## src/rtl/prio_pkg.sv

```systemverilog
// Shared definitions for the priority/round-robin encoder: arbitration mode
// constants and the width helper used to size index ports.
package prio_pkg;

  localparam logic PRIO_FIXED = 1'b0;
  localparam logic PRIO_RR    = 1'b1;

  // Ceiling log2; returns 0 for v <= 1, so callers clamp to a minimum width.
  function automatic int clog2(input int v);
    int r;
    r = 0;
    while ((1 << r) < v) r++;
    return r;
  endfunction

endpackage

```

## src/rtl/prio_pick.sv

```systemverilog
// Combinational selector. Fixed mode returns the highest set index of c.
// Round-robin mode searches downward from p-1, wrapping from 0 to n-1, and
// visits p itself last.
module prio_pick
  import prio_pkg::*;
#(
  parameter int N = 8,
  parameter int W = 3
) (
  input  logic [N-1:0] c,
  input  logic [W-1:0] p,
  input  logic         mode,
  output logic [W-1:0] idx,
  output logic         any
);

  // Scan candidates so that the last hit assigned is the preferred one.
  always_comb begin
    int j;
    idx = '0;
    any = |c;
    j   = 0;
    if (mode == PRIO_RR) begin
      // Largest offset first, so offset 1 (index p-1) overrides everything.
      for (int off = N; off >= 1; off--) begin
        j = (int'(p) + N - off) % N;
        if (c[j]) idx = j[W-1:0];
      end
    end else begin
      // Ascending scan: the highest set index is written last.
      for (int k = 0; k < N; k++) begin
        j = k;
        if (c[k]) idx = j[W-1:0];
      end
    end
  end

endmodule

```

## src/rtl/prio_encode_rr.sv

```systemverilog
// Registered priority encoder with accept handshake. Requests are captured
// into pend until their grant is acknowledged; a new grant is chosen whenever
// the output is idle or the current grant is being accepted.
module prio_encode_rr
  import prio_pkg::*;
#(
  parameter int N  = 8,
  parameter int RR = 0,
  localparam int W = (clog2(N) < 1) ? 1 : clog2(N)
) (
  input  logic         clk,
  input  logic         rst,
  input  logic [N-1:0] I,
  input  logic         ack,
  output logic [W-1:0] Y,
  output logic         en,
  output logic [N-1:0] grant,
  output logic [N-1:0] pend
);

  localparam logic MODE = (RR != 0) ? PRIO_RR : PRIO_FIXED;

  logic         hs;
  logic [N-1:0] y_oh;
  logic [N-1:0] cand;
  logic [N-1:0] pend_nxt;
  logic [W-1:0] ptr;
  logic [W-1:0] pick_idx;
  logic         pick_any;

  // Handshake qualifiers, candidate set and next pending vector.
  always_comb begin
    hs   = en & ack;
    y_oh = {{(N-1){1'b0}}, 1'b1} << Y;
    // The just-accepted index never competes on its own handshake edge.
    cand = (pend | I) & ~(hs ? y_oh : '0);
    // A request arriving on the acknowledged line re-pends it.
    pend_nxt = (pend | I) & ~(hs ? (y_oh & ~I) : '0);
    grant    = en ? y_oh : '0;
  end

  prio_pick #(
    .N(N),
    .W(W)
  ) u_pick (
    .c   (cand),
    .p   (ptr),
    .mode(MODE),
    .idx (pick_idx),
    .any (pick_any)
  );

  // All state: pending vector, presented index/valid and round-robin pointer.
  always_ff @(posedge clk or posedge rst) begin
    if (rst) begin
      pend <= '0;
      Y    <= '0;
      en   <= 1'b0;
      ptr  <= '0;
    end else begin
      pend <= pend_nxt;
      if (hs) ptr <= Y;
      if (!en || hs) begin
        if (pick_any) begin
          en <= 1'b1;
          Y  <= pick_idx;
        end else begin
          en <= 1'b0;
        end
      end
    end
  end

endmodule

```

## config.mk

```make
export PLATFORM = ihp-sg13g2
export DESIGN_NAME = prio_encode_rr
export DESIGN_NICKNAME = d
export VERILOG_FILES = /design/src/rtl/prio_pkg.sv /design/src/rtl/prio_pick.sv /design/src/rtl/prio_encode_rr.sv
export SDC_FILE = /design/constraint.sdc
export NUM_CORES = 1
export LEC_CHECK = 0
export BUFFER_PORTS_ARGS = -buffer_cell sg13g2_buf_2
export CELL_PAD_IN_SITES_DETAIL_PLACEMENT = 1
export CELL_PAD_IN_SITES_GLOBAL_PLACEMENT = 1
export CORE_AREA = 22 22 85 88
export CTS_BUF_LIST = sg13g2_buf_8
export DETAILED_ROUTE_END_ITERATION = 8
export DIE_AREA = 0 0 107 110
export GPL_TIMING_DRIVEN = 1
export PLACE_DENSITY_LB_ADDON = 0.2
export SETUP_SLACK_MARGIN = 0.2
export SYNTH_ARGS = -nofsm -noshare
export SYNTH_HDL_FRONTEND = slang
export SYNTH_SLANG_ARGS = --single-unit
```

## constraint.sdc

```tcl
create_clock -name clk -period 2.37 [get_ports clk]
set_input_delay 0.711 -clock clk [delete_from_list [all_inputs] [get_ports clk]]
set_output_delay 0.711 -clock clk [all_outputs]
set_load 0.005 [all_outputs]
```

Word-level counts from Yosys, hierarchy flattened. Cells that the tools add are included.

Reduce and logical (&&, ||, !) cells: 4. Mux-type cells: 11. Shifts and indexed selects: 1. Bitwise logic cells: 8.

Operators by type and width (count): AND 8 bit (3); two-way mux 8 bit (3); NOT 8 bit (3); two-way mux 3 bit (4); OR 8 bit (1); OR reduction 8 bit (1); << shifter 1 x 3 -> 8 bit (first input constant) (1); two-way mux 2 bit (2); two-way mux 1 bit (2); AND reduction 2 bit (1); AND 1 bit (1); zero test 1 bit (1); logical OR 1 bit (1).

Register bits after elaboration: 12.

Logic depth before layout (Yosys ltp).
Depth after elaboration: 11. Gate-level depth with buffers: 6. Mapped depth without buffers: 6.

Hierarchy. A second synthesis with hierarchy kept.

Cell total of the unflattened synthesis: 251. Area total of the unflattened synthesis: 3532.4 µm².

Modules (own cells, without submodules): prio_pick (area an instance 2146.2 µm², cells an instance 169, sequential area each 0.0 µm², times used 1); prio_encode_rr (area an instance 1386.2 µm², cells an instance 82, sequential area each 734.8 µm², times used 1).

Worst setup path after synthesis. No wires, ideal clock.

Path type: input -> register. From: input ack. To: register Y[1]. Data arrival time: 1.502 ns. Buffers on the path: 0. Cell stages on the path: 6. Setup time: 0.118 ns. Data required time: 2.252 ns. Slack: 0.750 ns. Cell sequence: nand2_1 -> o21ai_1 -> nand4_1 -> nor3_2 -> a21oi_2 -> mux2_1.

Cells in the longest elaborated chain, start to end: 10. Elaborated cells between the ends (all ways): 13. Those cells by class: 7 x mux; 3 x bitwise; 3 x reduce/logical.

RTL lines: start: declaration (RTL line prio_encode_rr.sv:14) `input logic ack,`; AND 1 bit (*) (RTL line prio_encode_rr.sv:33) `hs = en & ack;`; two-way mux 8 bit (RTL line prio_encode_rr.sv:36) `cand = (pend | I) & ~(hs ? y_oh : '0);`; NOT 8 bit (RTL line prio_encode_rr.sv:36); AND 8 bit (RTL line prio_encode_rr.sv:36); two-way mux 2 bit (2 in series) (RTL line prio_pick.sv:33) `if (c[k]) idx = j[W-1:0];`; two-way mux 3 bit (4 in series) (RTL line prio_pick.sv:33); end signal: assignment (RTL line prio_encode_rr.sv:66) `Y <= pick_idx;`; end: declaration (RTL line prio_encode_rr.sv:15) `output logic [W-1:0] Y,`.

Mark *: on every way between the ends. The rest lies on a longest branch, timed or not. A chain may end at the register's enable or synchronous reset.

Worst setup path after layout.
From: input ack. To: register Y[0].

Cells in the longest elaborated chain, start to end: 11. Elaborated cells between the ends (all ways): 14. Those cells by class: 8 x mux; 3 x bitwise; 3 x reduce/logical.

RTL lines (RTL line): AND 1 bit (*) (prio_encode_rr.sv:33); two-way mux 8 bit (prio_encode_rr.sv:36); NOT 8 bit (prio_encode_rr.sv:36); AND 8 bit (prio_encode_rr.sv:36); two-way mux 1 bit (prio_pick.sv:33); two-way mux 2 bit (2 in series) (prio_pick.sv:33); two-way mux 3 bit (4 in series) (prio_pick.sv:33).

Marks and branches as above.

==> key figures <==
STA
  – Final TNS setup: 0 ns
  – Tcrit/Tclk final: 0.737
  – Worst slew pin tran: 0.246 ns
  – Clk_skew: 0.00239 ns
  – Final Critical Period: 1.75 ns
  – Final WS setup: 0.624 ns
  – Slew headroom: 0.902
  – Achievable Freq: 573 MHz
  – Final Hold Slack: 0.312 ns
  – Max-fanout violation count: 0
  – Final hold viol count: 0
  – Max-slew violations: 0
  – Setup-failing EPs final: 0
  – RSZ-0062 raised after global routing: false

GRT
  – First-pass GRT wire length: 4.76 mm
  – Vias in the first global route: 735
  – Remaining Overflow, GRT: 0
  – Largest net degree at the start of global routing: 9
  – All-Layer GR Usage: 0.0376
  – Initial antenna violation count: 0

Worst hold path
  – HP Class: reg -> reg

Place
  – Port Buf Inserts: 30
  – Detailed Place HPWL: 2.54 mm
  – Inst Count DP: 112
  – RD Place Congestion: 0.482
  – Pre-CTS setup slack: 0.509 ns
  – Area after DPL: 1500 um2

CTS
  – Clock Tree Buf Depth: 2
  – # hold bufs at CTS: 0
  – H-tree levels: 1
  – CTS buffer count: 3
  – Root Driver: buf_8
  – Clock-pin slew on the worst setup and hold paths: 0.03 ns
  – TritonCTS Sinks: 12
  – Postcts setup bufs: 0
  – Clk Latency, worst-skew pair: 0.13 ns
  – CTS tree: done
  – PostCTS Resize Cnt: 0

Detailed routing
  – Vias: 632
  – Vias per cell: 5.50
  – Antenna Nets Post-Route: 0
  – WL/cell: 26.5 um
  – DR iter-0 viols: 60
  – Pre-Repair DR Iteration Count: 3
  – Final wirelength: 3.05 mm
  – DRC: 0

Die
  – # Taps: 0
  – FP Rows: 17
  – DIE WIDTH: 107 um
  – Die ar.: 11,800 um2
  – Core area: 4040 um2
  – Initial core utilization: 0.297
  – # IOs: 31
  – Die Ht: 110 um

Layout
  – ANT cells: 0
  – Fin cells: 115
  – Final instance area: 1570 um2
  – Nets: 128
  – Finished Core Util: 0.388
  – Fill cell count: 302
  – Fraction of layout cells with a size suffix above 1: 0.304
  – Synth-to-layout area growth: 30.4%

Worst setup path
  – Worst-path fanout max: 5
  – Reg2Reg Setup Slack: 0.83 ns
  – Worst setup EP type: flop
  – CP Launch Type: input pin
  – CP arrival: 1.75 ns
  – Critical path type: in -> reg
  – Worst Path Required: 2.38 ns

Synthesis
  – Register area share after synthesis: 0.489
  – XOR/XNOR share of the synthesized area: 0
  – #FFs+latches synth: 12
  – Post-synthesis instance total: 79
  – Synth Cell Area: 1200 um2
  – Syn avg cell area: 15.2 um2
  – Largest family of logic cells by synthesized area: simple AND/OR/NAND/NOR gates
  – Compound-Gate Fraction of Synth Area: 0.116
  – Yosys cell types: 19
  – Simple-Gate Fraction of Synth Area: 0.341
  – Multiplexer share of the synthesized area: 0.0302
  – YS warnings: 1
  – Post-Syn Nets: 90

Outcome
  – Status: completed

Run
  – Max-Cap Viols: 0

Power
  – Pwr/cell area: 308 nW/um2
  – Power Total: 0.483 mW
  – Leakage: 152 nW
  – Maximum VDD drop: 0.00210 V
cell families (layout without fill, tap and decap cells):
kind of cell	Yosys count	count (layout)
buffers and inverters	5	41
multiplexers	2	2
flip-flops	12	12
AO/OA/AOI/OAI	14	14
AND/OR/NAND/NOR	46	46
cells in the final DEF (no fill, tap or decap):
master    count
inv_1         5
buf_1         3
a21oi_1       1
and3_1        1
and2_1        1
or2_1         6
nor3_1        4
mux2_1        2
nand2_1       4
nand3b_1      2
o21ai_1      10
buf_2        30
nand4_1       1
a21oi_2       1
nor2b_1       2
buf_8         3
nand3_1       3
dfrbpq_1     12
a21o_1        2
nor3_2        1
nand2b_1     10
nor2_1       11
flip-flops by register name, summed over array words and instances, names as in the netlist:
register and count:
pend 8, en 1, Y 3
power breakdown:
| part | total [mW] | internal, mW | switching (mW) |
|---|---|---|---|
| sequential | 0.269 | 0.263 | 0.00634 |
| combinational | 0.0702 | 0.0334 | 0.0368 |
| clock | 0.143 | 0.0933 | 0.0499 |
| total | 0.483 | 0.389 | 0.0930 |
cells in the mapped netlist, drive strengths merged:
cell type	n	area [um2]
inv	5	27.2
nand3b	2	25.4
nand3	3	27.2
mux2	2	36.3
nand4	1	10.9
nor2	11	79.8
nor2b	2	18.1
o21ai	10	90.7
nand2b	10	90.7
and3	1	12.7
a21o	2	25.4
dfrbpq	12	588
nor3	5	52.6
a21oi	2	23.6
and2	1	9.07
nand2	4	29.0
or2	6	54.4
worst paths after layout:
| path | cells after the start | endpoint | startpoint |
|---|---|---|---|
| min in group asynchronous | 2 | pend[0] | rst |
| max | 7 | Y[0] | ack |
| max in group asynchronous | 3 | Y[1] | rst |
| max reg2reg | 7 | Y[0] | Y[0] |
| min reg2reg | 2 | pend[0] | pend[0] |
| min | 2 | pend[0] | pend[0] |
metal layers:
| layer | share of wire | wire (um) | vias to the layer above | GRT usage |
|---|---|---|---|---|
| Metal4 | 0.0030 | 9 | 0 | 0 |
| Metal2 | 0.56 | 1710 | 282 | 0.0911 |
| Metal5 | 0 | 0 | - | 0 |
| Metal1 | - | - | 348 | - |
| Metal3 | 0.44 | 1330 | 2 | 0.0621 |
area by class of cell:
class | count | area [um2] | area share
Sequential cell | 12 | 588 | 0.375
Timing Repair Buffer | 33 | 294 | 0.188
Inverter | 5 | 27.2 | 0.0174
Clock buffer | 3 | 70.8 | 0.0452
Multi-Input combinational cell | 62 | 586 | 0.374
critical path, cell delays in order:
cell and delay [ns]:
buf_2 0.07, nand2_1 0.14, o21ai_1 0.22, nand4_1 0.21, nor3_2 0.16, a21oi_2 0.08, mux2_1 0.15
Note: power is estimated with default switching activity, not from simulation.
